**config.mk**
```make
export PLATFORM = ihp-sg13g2
export DESIGN_NAME = digit_serial_adder
export DESIGN_NICKNAME = d
export VERILOG_FILES = /design/src/rtl/digit_serial_adder.sv
export SDC_FILE = /design/constraint.sdc
export NUM_CORES = 1
export LEC_CHECK = 0
export ABC_CLOCK_PERIOD_IN_PS = 3200
export BUFFER_PORTS_ARGS = -buffer_cell sg13g2_buf_2
export CAP_MARGIN = 20
export CORE_MARGIN = 24
export CORE_UTILIZATION = 60
export DETAILED_ROUTE_END_ITERATION = 8
export PLACE_DENSITY = 0.88
export SYNTH_ARGS = -nofsm -noshare
export SYNTH_HDL_FRONTEND = slang
export SYNTH_SLANG_ARGS = --single-unit
export TNS_END_PERCENT = 100
```
**constraint.sdc**
```tcl
create_clock -name clk -period 3.2 [get_ports clk]
set_input_delay 0.16 -clock clk [delete_from_list [all_inputs] [get_ports clk]]
set_output_delay 0.16 -clock clk [all_outputs]
set_load 0.02 [all_outputs]
```
**src/rtl/digit_serial_adder.sv**
```systemverilog
// Digit-serial WIDTH-bit adder: DIGIT bits per clock, registered carry, start/done handshake.
// Optional signed-overflow output is built when SERIAL_ADD_OVF_EN is defined.
module digit_serial_adder #(
  parameter int WIDTH = 16,
  parameter int DIGIT = 4,
  parameter int ADDER = 1
) (
  input  logic             clk,
  input  logic             rst,
  input  logic             start,
  input  logic [WIDTH-1:0] a,
  input  logic [WIDTH-1:0] b,
  input  logic             cin,
  output logic             ready,
  output logic             busy,
  output logic             done,
  output logic [WIDTH-1:0] s,
  output logic             co
`ifdef SERIAL_ADD_OVF_EN
  ,
  output logic             ovf
`endif
);

  localparam int N  = WIDTH / DIGIT;
  localparam int CW = (N > 1) ? $clog2(N) : 1;

  typedef enum logic [1:0] {
    IDLE,
    RUN,
    DONE
  } state_t;

  state_t           state;
  logic [WIDTH-1:0] a_reg;
  logic [WIDTH-1:0] b_reg;
  logic             carry;
  logic [CW-1:0]    cnt;
  logic             seed;
  logic [DIGIT-1:0] dig_sum;
  logic             dig_co;
  logic             last;

  generate
    if (WIDTH % DIGIT != 0) begin : g_bad_digit
      $error("digit_serial_adder: DIGIT must divide WIDTH exactly");
    end

    // Carry seed: half mode discards cin, full mode feeds it into digit 0.
    case (ADDER)
      0: begin : g_half
        logic unused_cin;
        assign unused_cin = cin;
        assign seed       = 1'b0;
      end
      1: begin : g_full
        assign seed = cin;
      end
      default: begin : g_bad_adder
        $error("digit_serial_adder: ADDER must be 0 or 1");
        assign seed = 1'b0;
      end
    endcase
  endgenerate

  // NOTE: every output of this block is assigned on every path, so no latch is inferred.
  always_comb begin
    {dig_co, dig_sum} = {1'b0, a_reg[cnt*DIGIT +: DIGIT]}
                      + {1'b0, b_reg[cnt*DIGIT +: DIGIT]}
                      + {{DIGIT{1'b0}}, carry};
    last = (cnt == CW'(N - 1));
  end

  // NOTE: state registers use non-blocking assignments so every flop samples pre-edge values.
  always_ff @(posedge clk) begin
    if (rst) begin
      state <= IDLE;
      ready <= 1'b1;
      busy  <= 1'b0;
      done  <= 1'b0;
      s     <= '0;
      co    <= 1'b0;
`ifdef SERIAL_ADD_OVF_EN
      ovf   <= 1'b0;
`endif
      a_reg <= '0;
      b_reg <= '0;
      carry <= 1'b0;
      cnt   <= '0;
    end else begin
      done <= 1'b0;
      case (state)
        IDLE, DONE: begin
          if (start) begin
            a_reg <= a;
            b_reg <= b;
            carry <= seed;
            cnt   <= '0;
            state <= RUN;
            ready <= 1'b0;
            busy  <= 1'b1;
          end else begin
            state <= IDLE;
            ready <= 1'b1;
            busy  <= 1'b0;
          end
        end
        RUN: begin
          // Only the digit being processed is overwritten; older sum digits stay put.
          s[cnt*DIGIT +: DIGIT] <= dig_sum;
          carry                 <= dig_co;
          cnt                   <= cnt + 1'b1;
          if (last) begin
            co    <= dig_co;
`ifdef SERIAL_ADD_OVF_EN
            ovf   <= (a_reg[WIDTH-1] == b_reg[WIDTH-1]) &&
                     (dig_sum[DIGIT-1] != a_reg[WIDTH-1]);
`endif
            state <= DONE;
            done  <= 1'b1;
            ready <= 1'b1;
            busy  <= 1'b0;
          end
        end
        default: begin
          state <= IDLE;
          ready <= 1'b1;
          busy  <= 1'b0;
        end
      endcase
    end
  end

endmodule
```
### Yosys cells after proc, flatten, opt, wreduce, memory -nomap -nowiden

Index checks and enable logic that the tools add are counted.

| word-level totals | value |
|---|---|
| bits in registers | 57 |
| output and inout bits | 20 |
| logic and storage cells | 46 |

| cells by class | value |
|---|---|
| add/subtract/negate cells | 4 |
| eq/ne operators | 5 |
| shifts and indexed selects | 4 |
| multiplexer cells | 15 |
| bitwise logic cells | 1 |
| reduce and logical (&&, ||, !) cells | 7 |

Operators by type and width:

| operator | number |
|---|---|
| negator 4 -> 34 bit | 1 |
| variable shift 4 x 34 -> 16 bit (first input constant) | 1 |
| variable part select 4 x 34 -> 16 bit | 1 |
| variable part select 16 x 5 -> 4 bit | 2 |
| bitwise mux 16 bit | 1 |
| one-hot mux 2 bit (2 select lines) | 2 |
| two-way mux 1 bit | 7 |
| one-hot mux 1 bit (2 select lines) | 3 |
| AND reduction 2 bit | 3 |
| adder 4 x 4 -> 5 bit | 1 |
| adder 5 x 1 -> 5 bit | 1 |
| == test 2 bit (second input constant) | 2 |
| two-way mux 2 bit | 2 |
| != test 2 bit (second input constant) | 2 |
| OR reduction 2 bit | 2 |
| adder 2 x 1 -> 2 bit (second input constant) | 1 |
| == test 2 x 1 -> 1 bit (second input constant) | 1 |
| zero test 2 bit | 1 |
| nonzero test 2 bit | 1 |
| NOT 1 bit | 1 |

### Depth between registers and ports, before layout

Gate-level depths: netlist of run 1.

| logic depth | value |
|---|---|
| word-level depth | 5 |
| gate-level depth with buffers | 8 |

### Worst setup path after synthesis of run 1

No wires, ideal clock.

| timing | value |
|---|---|
| kind | register to register |
| from | register cnt[0] |
| to | register s[3] |
| library setup time | 135 ps |
| arrival time | 1068 ps |
| setup slack | 1997 ps |
| stages on the path, launching flop included | 9 |
| clock period less this slack | 1203 ps |
| path through | dfrbpq_1 -> buf_8 -> buf_16 -> mux4_1 -> xor2_1 -> nor3_1 -> a21oi_1 -> and3_2 -> a21oi_1 |

| between the ends | value |
|---|---|
| longest elaborated chain between the ends | 5 |
| elaborated cells on any way between the ends | 8 |

RTL lines:

| item | line | RTL |
|---|---|---|
| start: declaration | 38 | `logic [CW-1:0] cnt;` |
| start signal: assignment | 112 | `cnt <= cnt + 1'b1;` |
| variable part select 16 x 5 -> 4 bit (on tied branches) | 68, 69 |  |
| adder 4 x 4 -> 5 bit | 69 | `+ {1'b0, b_reg[cnt*DIGIT +: DIGIT]}` |
| adder 5 x 1 -> 5 bit | 70 | `+ {{DIGIT{1'b0}}, carry};` |
| variable part select 4 x 34 -> 16 bit | 110 | `s[cnt*DIGIT +: DIGIT] <= dig_sum;` |
| bitwise mux 16 bit (*) | 110 |  |
| end signal: indexed assignment | 110 |  |
| end: declaration | 17 | `output logic [WIDTH-1:0] s,` |

Mark *: on every way between the ends. The rest lies on a longest branch, timed or not.
A chain may end at the register's enable or synchronous reset.

### Worst setup path after layout of run 1

| timing | value |
|---|---|
| from | register cnt[0] |
| to | register s[15] |

The elaborated chain is that of the path after synthesis.

==> results of run 1 <==
metrics by stage:
stage	cells	area, um^2
2_1_floorplan	338	5380
3_3_place_gp	392	5800
3_5_place_dp	392	5800
4_1_cts	401	5930
5_1_grt	401	5930
6_report	401	5930
kinds of logic (layout without fill, tap and decap cells):
logic type	count (synthesis)	after routing	share of synthesized area (%)
AOI/OAI and AO/OA	65	65	12.1
xor gates and xnor gates	7	7	2.04
buffers and inverters	25	88	4.85
DFF	56	56	55.1
muxes	11	11	7.21
other	1	56	0.146
and+or+nand+nor	118	118	18.6
power breakdown:
| group | switching [W] | internal, W |
|---|---|---|
| registers | 0.0000136 | 0.000981 |
| logic | 0.0000785 | 0.0000606 |
| clock network | 0.000144 | 0.000104 |
| total | 0.000236 | 0.00115 |
worst paths after layout:
check             slack [ps]    from  depth (start not counted)  endpoint
hold / removal            90     rst                          2      s[4]
setup / recovery        1440  cnt[0]                          7     s[15]
hold reg to reg          290   s[15]                          2     s[15]
setup reg to reg        1440  cnt[0]                          7     s[15]
cells in the final DEF (no fill, tap or decap):
master,instances
tiehi,56
o21ai_1,12
or2_1,3
nor2_1,10
nand3_1,7
buf_4,9
buf_1,18
xnor2_1,4
buf_2,55
a21o_1,2
xor2_1,3
nor3_1,4
mux4_1,8
and2_1,4
nor2b_1,10
inv_1,6
dfrbpq_1,56
nand2b_1,6
nand2_1,72
a22oi_1,2
and3_2,1
mux2_1,3
nor2_2,1
a21oi_1,49
cell usage after synthesis (all sizes together):
cell type / n
nand2: 72
dfrbpq: 56
a21oi: 49
buf: 19
o21ai: 12
nor2: 11
nor2b: 10
mux4: 8
nand3: 7
inv: 6
nand2b: 6
and2: 4
nor3: 4
xnor2: 4
mux2: 3
or2: 3
xor2: 3
a21o: 2
a22oi: 2
and3: 1
tiehi: 1
final cells by class:
cell class / instances / area [um^2]
timing repair buffer: 73 / 630
sequential: 56 / 2740
tie: 56 / 406
fill: 346 / 1960
clock buffer: 9 / 131
inverter: 6 / 32.7
multi-input combinational: 201 / 1990
routing by layer:
layer	routed length, um	global-route usage (%)	part of all wire (%)
Metal2	5420	18.6	57
Metal3	3740	9.93	40
Metal4	270	0.166	2.9
Metal5	15	0	0.16
critical path: stages, from the launching register on:
cell and delay, ps:
dfrbpq_1 260, buf_1 350, mux4_1 390, o21ai_1 180, and2_1 140, nand3_1 80
and3_2 140, o21ai_1 80
==> run metrics, run 1 <==
routed length per instance ~24 um; crit path DAT 1860 ps; worst hold margin approximately 87 ps; slew margin rel. roughly four fifths; worst slew pin tran approximately 500 ps; CTS Hold Buffers Added 0; Peak VDD IR 0.00234 V; clock root buffer buf_4; ratio of final minimum period to clock period 54.9%; area fraction of the dominant cell type after synthesis between 50% and 60%; maxcap violations 0; first-pass GRT wire length between 15000 and 20000 um; CTS Buffer Depth 2; Fin Clk Skew roughly 4.4 ps; final hold violation count 0; min cycle time layout approximately 1800 ps; WL final about 9400 um; Seq/Total Area, Yosys a little under three fifths; CTS clk-pin slew, worst paths 50 ps; CP Launch Type register; Place WS ~1500 ps; DRT antenna net count 0; Post-CTS Setup Bufs 0; Total Neg Setup Slack 0 ps; Syn. warnings 1; share of cells above drive strength 1 about 16%; status completed; GRT Overall Usage ~6.9%; worst hold path class in -> reg; post-cts resize count 0; Initial Util ~63%; synthesized area per cell approximately 18 um^2; H-tree depth 3; area of the core 7890 um^2; num rows 23; vias post-DR around 2200; setup violators final 0; clock sink total 56; Mapped Cells ~280; Final Wtd Congestion ~0.51; Vias/cell 5.52; number of CTS-inserted buffers 9; mapped cell area 4980 um^2; Die Y approximately 140 um; Pleak 152 nW; max-fanout violation count 0; drt pass-1 iters 4; Die X between 100 and 150 um; RSZ-0062 raised after global routing false; IO buf count 55; vias in the first global route around 2300; number of I/O pins between 50 and 60; DP Wirelength slightly below 8000 um; area leader, netlist dfrbpq_1; Power Total between 0.001 and 0.0015 W; DR iter-0 viols approximately 110; Final Max Slew Viols 0; DIE AREA 19400 um^2; crit-path max FO 8; tap cells 0; fin nets between 400 and 500; Synth cell types 26; Clock Latency Late Sink 230 ps; fmax approximately 0.57 GHz; initial antenna violation count 0; PD cells around 230 nW/um^2; # DRC 0; remaining global-route overflow 0; Syn-to-layout area delta 19.1%; Crit. End Element register; Util after Layout roughly 75%; post-route worst setup slack approximately 1400 ps; CP Class reg -> reg; CTS tree built; Area contributors post-synth dfrbpq_1 (55%), nand2_1 (10%), a21oi_1 (8.9%); Worst Path Required about 3300 ps; Ant. Diodes 0; synthesized flop and latch total 56; largest net degree at the start of global routing 9
Power figures use the tool's default switching activity.
==> inputs of run 2 (changes only) <==
--- a/config.mk
+++ b/config.mk
@@ -5,13 +5,13 @@
 export SDC_FILE = /design/constraint.sdc
 export NUM_CORES = 1
 export LEC_CHECK = 0
-export ABC_CLOCK_PERIOD_IN_PS = 3200
+export ABC_CLOCK_PERIOD_IN_PS = 1700
 export BUFFER_PORTS_ARGS = -buffer_cell sg13g2_buf_2
 export CAP_MARGIN = 20
 export CORE_MARGIN = 24
-export CORE_UTILIZATION = 60
+export CORE_UTILIZATION = 55
 export DETAILED_ROUTE_END_ITERATION = 8
-export PLACE_DENSITY = 0.88
+export PLACE_DENSITY = 0.81
 export SYNTH_ARGS = -nofsm -noshare
 export SYNTH_HDL_FRONTEND = slang
 export SYNTH_SLANG_ARGS = --single-unit
==> constraint.sdc (replaced) <==
create_clock -name clk -period 1.7 [get_ports clk]
set_input_delay 0.085 -clock clk [delete_from_list [all_inputs] [get_ports clk]]
set_output_delay 0.085 -clock clk [all_outputs]
set_load 0.02 [all_outputs]
==> run 2 against run 1 <==
Against the previous run:
- combinational power up 88%
- design area rose by 0.86%
- non-clock buffer count is 7 higher
- register-to-register slack worse by 1300 ps
- setup slack got worse by 1300 ps
- critical endpoint is now s[3]
- largest cell class unchanged
==> run metrics, run 2 (synthesis results as in run 1) <==
Place WS 129 ps (-1360 ps); post-route worst setup slack 117 ps (-1330 ps); RSZ-0062 raised after global routing false; Syn-to-layout area delta 20.1%; remaining global-route overflow 0 (unchanged); Initial Util 57.8% (-5.4 points); area of the core 8620 um^2 (+9.3%); Pleak 193 nW (+27%); maxcap violations 0 (unchanged); CP Class reg -> reg; grt peak-use layer Metal2; first-pass GRT wire length 14200 um (-5.5%); vias post-DR 2154 (-2.8%); Metal4 Use GR 0.252% (+0.086 points); clock sink total 56 (unchanged); Total Neg Setup Slack 0 ps (unchanged); Metal3 Use GR 9.11% (-0.82 points); DIE AREA 20500 um^2 (+5.9%); drt pass-1 iters 4 (unchanged); IO buf count 55 (unchanged); CTS clk-pin slew, worst paths 50 ps (about the same); Critical path buffers and inverters 1 (unchanged); routed length per instance 22.3 um (-5.5%); Fin Clk Skew 3.38 ps (-0.996 ps); WL final 9080 um (-3.8%); initial antenna violation count 0 (unchanged); fmax 0.632 GHz (+11%); largest net degree at the start of global routing 9 (unchanged); number of I/O pins 56 (unchanged); Metal2 usage 17.0% (-1.6 points); cell mode on critical path a21oi_1; vias in the first global route 2279 (-0.65%); PD cells 433 nW/um^2 (+86%); DRT antenna net count 0 (unchanged); status completed; Metal4 wire len 248 um (-8.1%); post-placement cell count 399 (+1.8%); post-cts resize count 0 (unchanged); delay of the slowest cell on the worst path 380 ps (about the same); Crit. End Element register; H-tree depth 3 (unchanged); Die X 143 um (+2.9%); most frequent cells in the layout nand2_1 (72), dfrbpq_1 (56), tiehi (56), buf_2 (55), a21oi_1 (49); clock root buffer buf_4; # DRC 0 (unchanged); share of cells above drive strength 1 16.2% (-0.28 points); Power Total 0.00259 W (+88%); CTS Hold Buffers Added 0 (unchanged); GRT Overall Usage 6.34% (-0.57 points); number of CTS-inserted buffers 9 (unchanged); fin nets 446 (+1.6%); Worst Path Required 1800 ps (-1500 ps); Final Wtd Congestion 0.485 (-4.7%); Ant. Diodes 0 (unchanged); CTS Buffer Depth 2 (unchanged); CTS tree built; WL Metal2 5180 um (-4.4%); commonest non-fill, non-tap cell in the layout nand2_1; DP Wirelength 7520 um (-2.9%); crit path DAT 1680 ps (-180 ps); Final Non-Filler Cells 408 (+1.7%); max-fanout violation count 0 (unchanged); Die Y 143 um (+2.9%); ratio of final minimum period to clock period 93.1% (+38 points); Vias/cell 5.28 (-4.4%); Final Max Slew Viols 0 (unchanged); min cycle time layout 1580 ps (-173 ps); Slowest-stage cell, CP dfrbpq_1; tap cells 0 (unchanged); DR iter-0 viols 105 (-6.3%); worst hold margin 17.8 ps (-69.0 ps); worst slew pin tran 507 ps (+5.80 ps); CP cell instances buf_1 > mux4_1 > nor2_1 > nor3_1 > a21oi_1 > and3_2 > a21oi_1; Peak VDD IR 0.00685 V (+190%); CP Launch Type register; crit-path max FO 8 (unchanged); setup violators final 0 (unchanged); final hold violation count 0 (unchanged); Clock Latency Late Sink 230 ps (about the same); family with the most delay on the worst path flip-flops; Post-CTS Setup Bufs 0 (unchanged); slew margin rel. 79.8% (-0.23 points); worst hold path class in -> reg; DR WL Metal3 3650 um (-2.3%); num rows 24 (+4.3%)
-- run 2: changes by cell type in the layout (fill, tap and decap cells not counted) --
cell,change
buf_1,+7
-- run 2: where the power goes --
group,total [W],internal [W],switching [W]
Combinational,0.000261,0.000117,0.000144
Sequential,0.00187,0.00185,0.0000270
Clock,0.000458,0.000195,0.000262
Total,0.00259,0.00216,0.000434
-- run 2: layout make-up --
type                       instances  area (um^2)
clock buffer                       9          131
multi-input combinational        201         1990
tie                               56          406
inverter                           6         32.7
timing repair buffer              80          680
fill                             411         2640
sequential                        56         2740
-- run 2: worst min-delay path, stage by stage --
cell     delay [ps]
buf_2            60
nand2_1          30
a21oi_1          50
-- run 2: per-layer routing --
layer	part of all wire (%)	vias up
Metal5	0	-
Metal4	2.7	0
Metal3	40	32
Metal2	57	929
Metal1	-	1193
-- run 2: final timing paths --
path	start	end	slack [ps]	depth (start not counted)
max	cnt[0]	s[3]	120	7
min reg2reg	s[15]	s[15]	290	2
max reg2reg	cnt[0]	s[3]	120	7
min	b[13]	b_reg[13]	20	3
-- run 2: per-stage QoR --
stage	utilization [%]	instance area, um^2
floorplan	-	5380
global placement	67.9	5850
detailed placement	67.9	5850
CTS	69.4	5980
global route	69.4	5980
finish	69.4	5980
==> inputs of run 3 (changes only) <==
--- a/config.mk
+++ b/config.mk
@@ -9,9 +9,8 @@
 export BUFFER_PORTS_ARGS = -buffer_cell sg13g2_buf_2
 export CAP_MARGIN = 20
 export CORE_MARGIN = 24
-export CORE_UTILIZATION = 55
+export CORE_UTILIZATION = 30
 export DETAILED_ROUTE_END_ITERATION = 8
-export PLACE_DENSITY = 0.81
 export SYNTH_ARGS = -nofsm -noshare
 export SYNTH_HDL_FRONTEND = slang
 export SYNTH_SLANG_ARGS = --single-unit
==> run 3 against run 2 <==
Against the previous run:
- wire length up 7.6%
- largest power group unchanged
- worst hold slack better by 2.8 ps
- critical endpoint is now s[2]
- sequential power about the same
==> run metrics, run 3 (synthesis results as in run 1) <==
status completed; share of cells above drive strength 1 16.1% (-0.032 points); delay of the slowest cell on the worst path 300 ps (-80 ps); Pleak 643 nW (+230%); number of CTS-inserted buffers 9 (unchanged); clock sink total 56 (unchanged); first-pass GRT wire length 15100 um (+6.1%); Final Wtd Congestion 0.500 (+2.9%); final hold violation count 0 (unchanged); num rows 33 (+38%); ratio of final minimum period to clock period 86.3% (-6.8 points); Power Total 0.00261 W (+0.83%); Final Max Slew Viols 0 (unchanged); CTS clk-pin slew, worst paths 50 ps (about the same); R2R depth 7 (unchanged); worst hold path class in -> reg; maxcap violations 0 (unchanged); max-fanout violation count 0 (unchanged); Clock Latency Late Sink 240 ps (about the same); CP cell instances buf_8 > mux4_1 > o21ai_1 > a21oi_1 > xnor2_1 > nor2_2 > mux2_1; DR WL Metal3 4250 um (+16%); vias post-DR 2135 (-0.88%); drt pass-1 iters 4 (unchanged); CP Class reg -> reg; Die X 177 um (+24%); capturing point of the worst reg2reg path s[2]; Final Non-Filler Cells 415 (+1.7%); WL Metal2 5450 um (+5.2%); fin nets 453 (+1.6%); RSZ-0062 raised after global routing false; WL final 9780 um (+7.6%); Slowest-stage cell, CP mux4_1; setup violators final 0 (unchanged); vias in the first global route 2255 (-1.1%); CTS Hold Buffers Added 1 (+1); DP Wirelength 8070 um (+7.3%); post-cts resize count 0 (unchanged); Hold Crit Endpoint a_reg[10]; number of I/O pins 56 (unchanged); PD cells 428 nW/um^2 (-1.2%); remaining global-route overflow 0 (unchanged); DRT antenna net count 0 (unchanged); Peak VDD IR 0.00332 V (-52%); Post-CTS Setup Bufs 0 (unchanged); area of the core 16000 um^2 (+86%); highest metal used Metal4; IO buf count 55 (unchanged); tap cells 0 (unchanged); min cycle time layout 1470 ps (-116 ps); post-placement cell count 400 (+0.25%); Vias/cell 5.14 (-2.6%); CP Launch Type register; CTS tree built; Die Y 177 um (+24%); Place WS 258 ps (+129 ps); slew margin rel. 87.9% (+8.1 points); # DRC 0 (unchanged); DR iter-0 viols 70 (-33%); CTS Buffer Depth 2 (unchanged); Total Neg Setup Slack 0 ps (unchanged); clock root buffer buf_4; post-route worst setup slack 233 ps (+116 ps); H-tree depth 3 (unchanged); worst slew pin tran 303 ps (-204 ps); worst hold margin 20.6 ps (+2.82 ps); Register-to-Register Setup Slack 230 ps (+120 ps); DIE AREA 31300 um^2 (+53%); Hold Startpoint a[10]; routed length per instance 23.6 um (+5.8%); largest net degree at the start of global routing 9 (unchanged); Syn-to-layout area delta 22.6%; Worst Path Required 1820 ps (+20 ps); most frequent cells in the layout nand2_1 (72), dfrbpq_1 (56), tiehi (56), buf_2 (55), a21oi_1 (49); Crit. End Element register; reg2reg start cnt[0]; initial antenna violation count 0 (unchanged); Fin Clk Skew 5.79 ps (+2.41 ps); commonest non-fill, non-tap cell in the layout nand2_1; Ant. Diodes 0 (unchanged); Initial Util 31.0% (-27 points); GRT Overall Usage 4.37% (-2.0 points); fmax 0.682 GHz (+7.9%); crit-path max FO 8 (unchanged); Hold Crit Depth 3 (unchanged); Metal4 wire len 81 um (-67%); crit path DAT 1580 ps (-100 ps)
==> run 3: cell count changes in the layout (fill, tap and decap cells not counted) <==
cell	delta
dlygate4sd3_1	+6
buf_8	+1
==> run 3: critical path, delay by kind of cell (launching register included) <==
kind / cells / cell delay [ps]
flip-flops: 1 / 270
AND/OR/NAND/NOR: 1 / 90
AO/OA/AOI/OAI: 2 / 280
multiplexers: 2 / 410
XOR/XNOR: 1 / 150
buffers and inverters: 1 / 150
==> run 3: area by class of cell <==
cell class	count	area, um^2
tie cells	56	406
fillers	1035	9940
multi-input cells	201	1990
repair buffers	87	802
flip-flops and latches	56	2740
clock buffers	9	131
inverters	6	32.7
==> run 3: how the worst max path moves through the flow <==
stage                     startpoint  endpoint
after floorplan               cnt[0]      s[3]
after global placement        cnt[0]      s[6]
after detailed placement      cnt[0]      s[2]
after CTS                     cnt[0]      s[2]
after global routing          cnt[0]      s[6]
final                         cnt[0]      s[2]
==> run 3: through the flow <==
stage | cell area, um^2 | utilization (%)
after CTS | 6020 | 37.5
after floorplan | 5380 | -
after global placement | 5880 | 36.6
final | 6100 | 38.0
after global routing | 6100 | 38.0
after detailed placement | 5880 | 36.6
==> run 3: layer usage <==
layer / track usage (%) / up-vias
Metal5: 0 / -
Metal2: 10.9 / 910
Metal3: 6.98 / 15
Metal4: 0 / 0
Metal1: - / 1210
==> run 3: report_power, final <==
group          switching (W)  internal (W)  total (W)
sequential         0.0000236       0.00185    0.00187
combinational       0.000150      0.000126   0.000276
clock               0.000272      0.000196   0.000468
total               0.000445       0.00217    0.00261
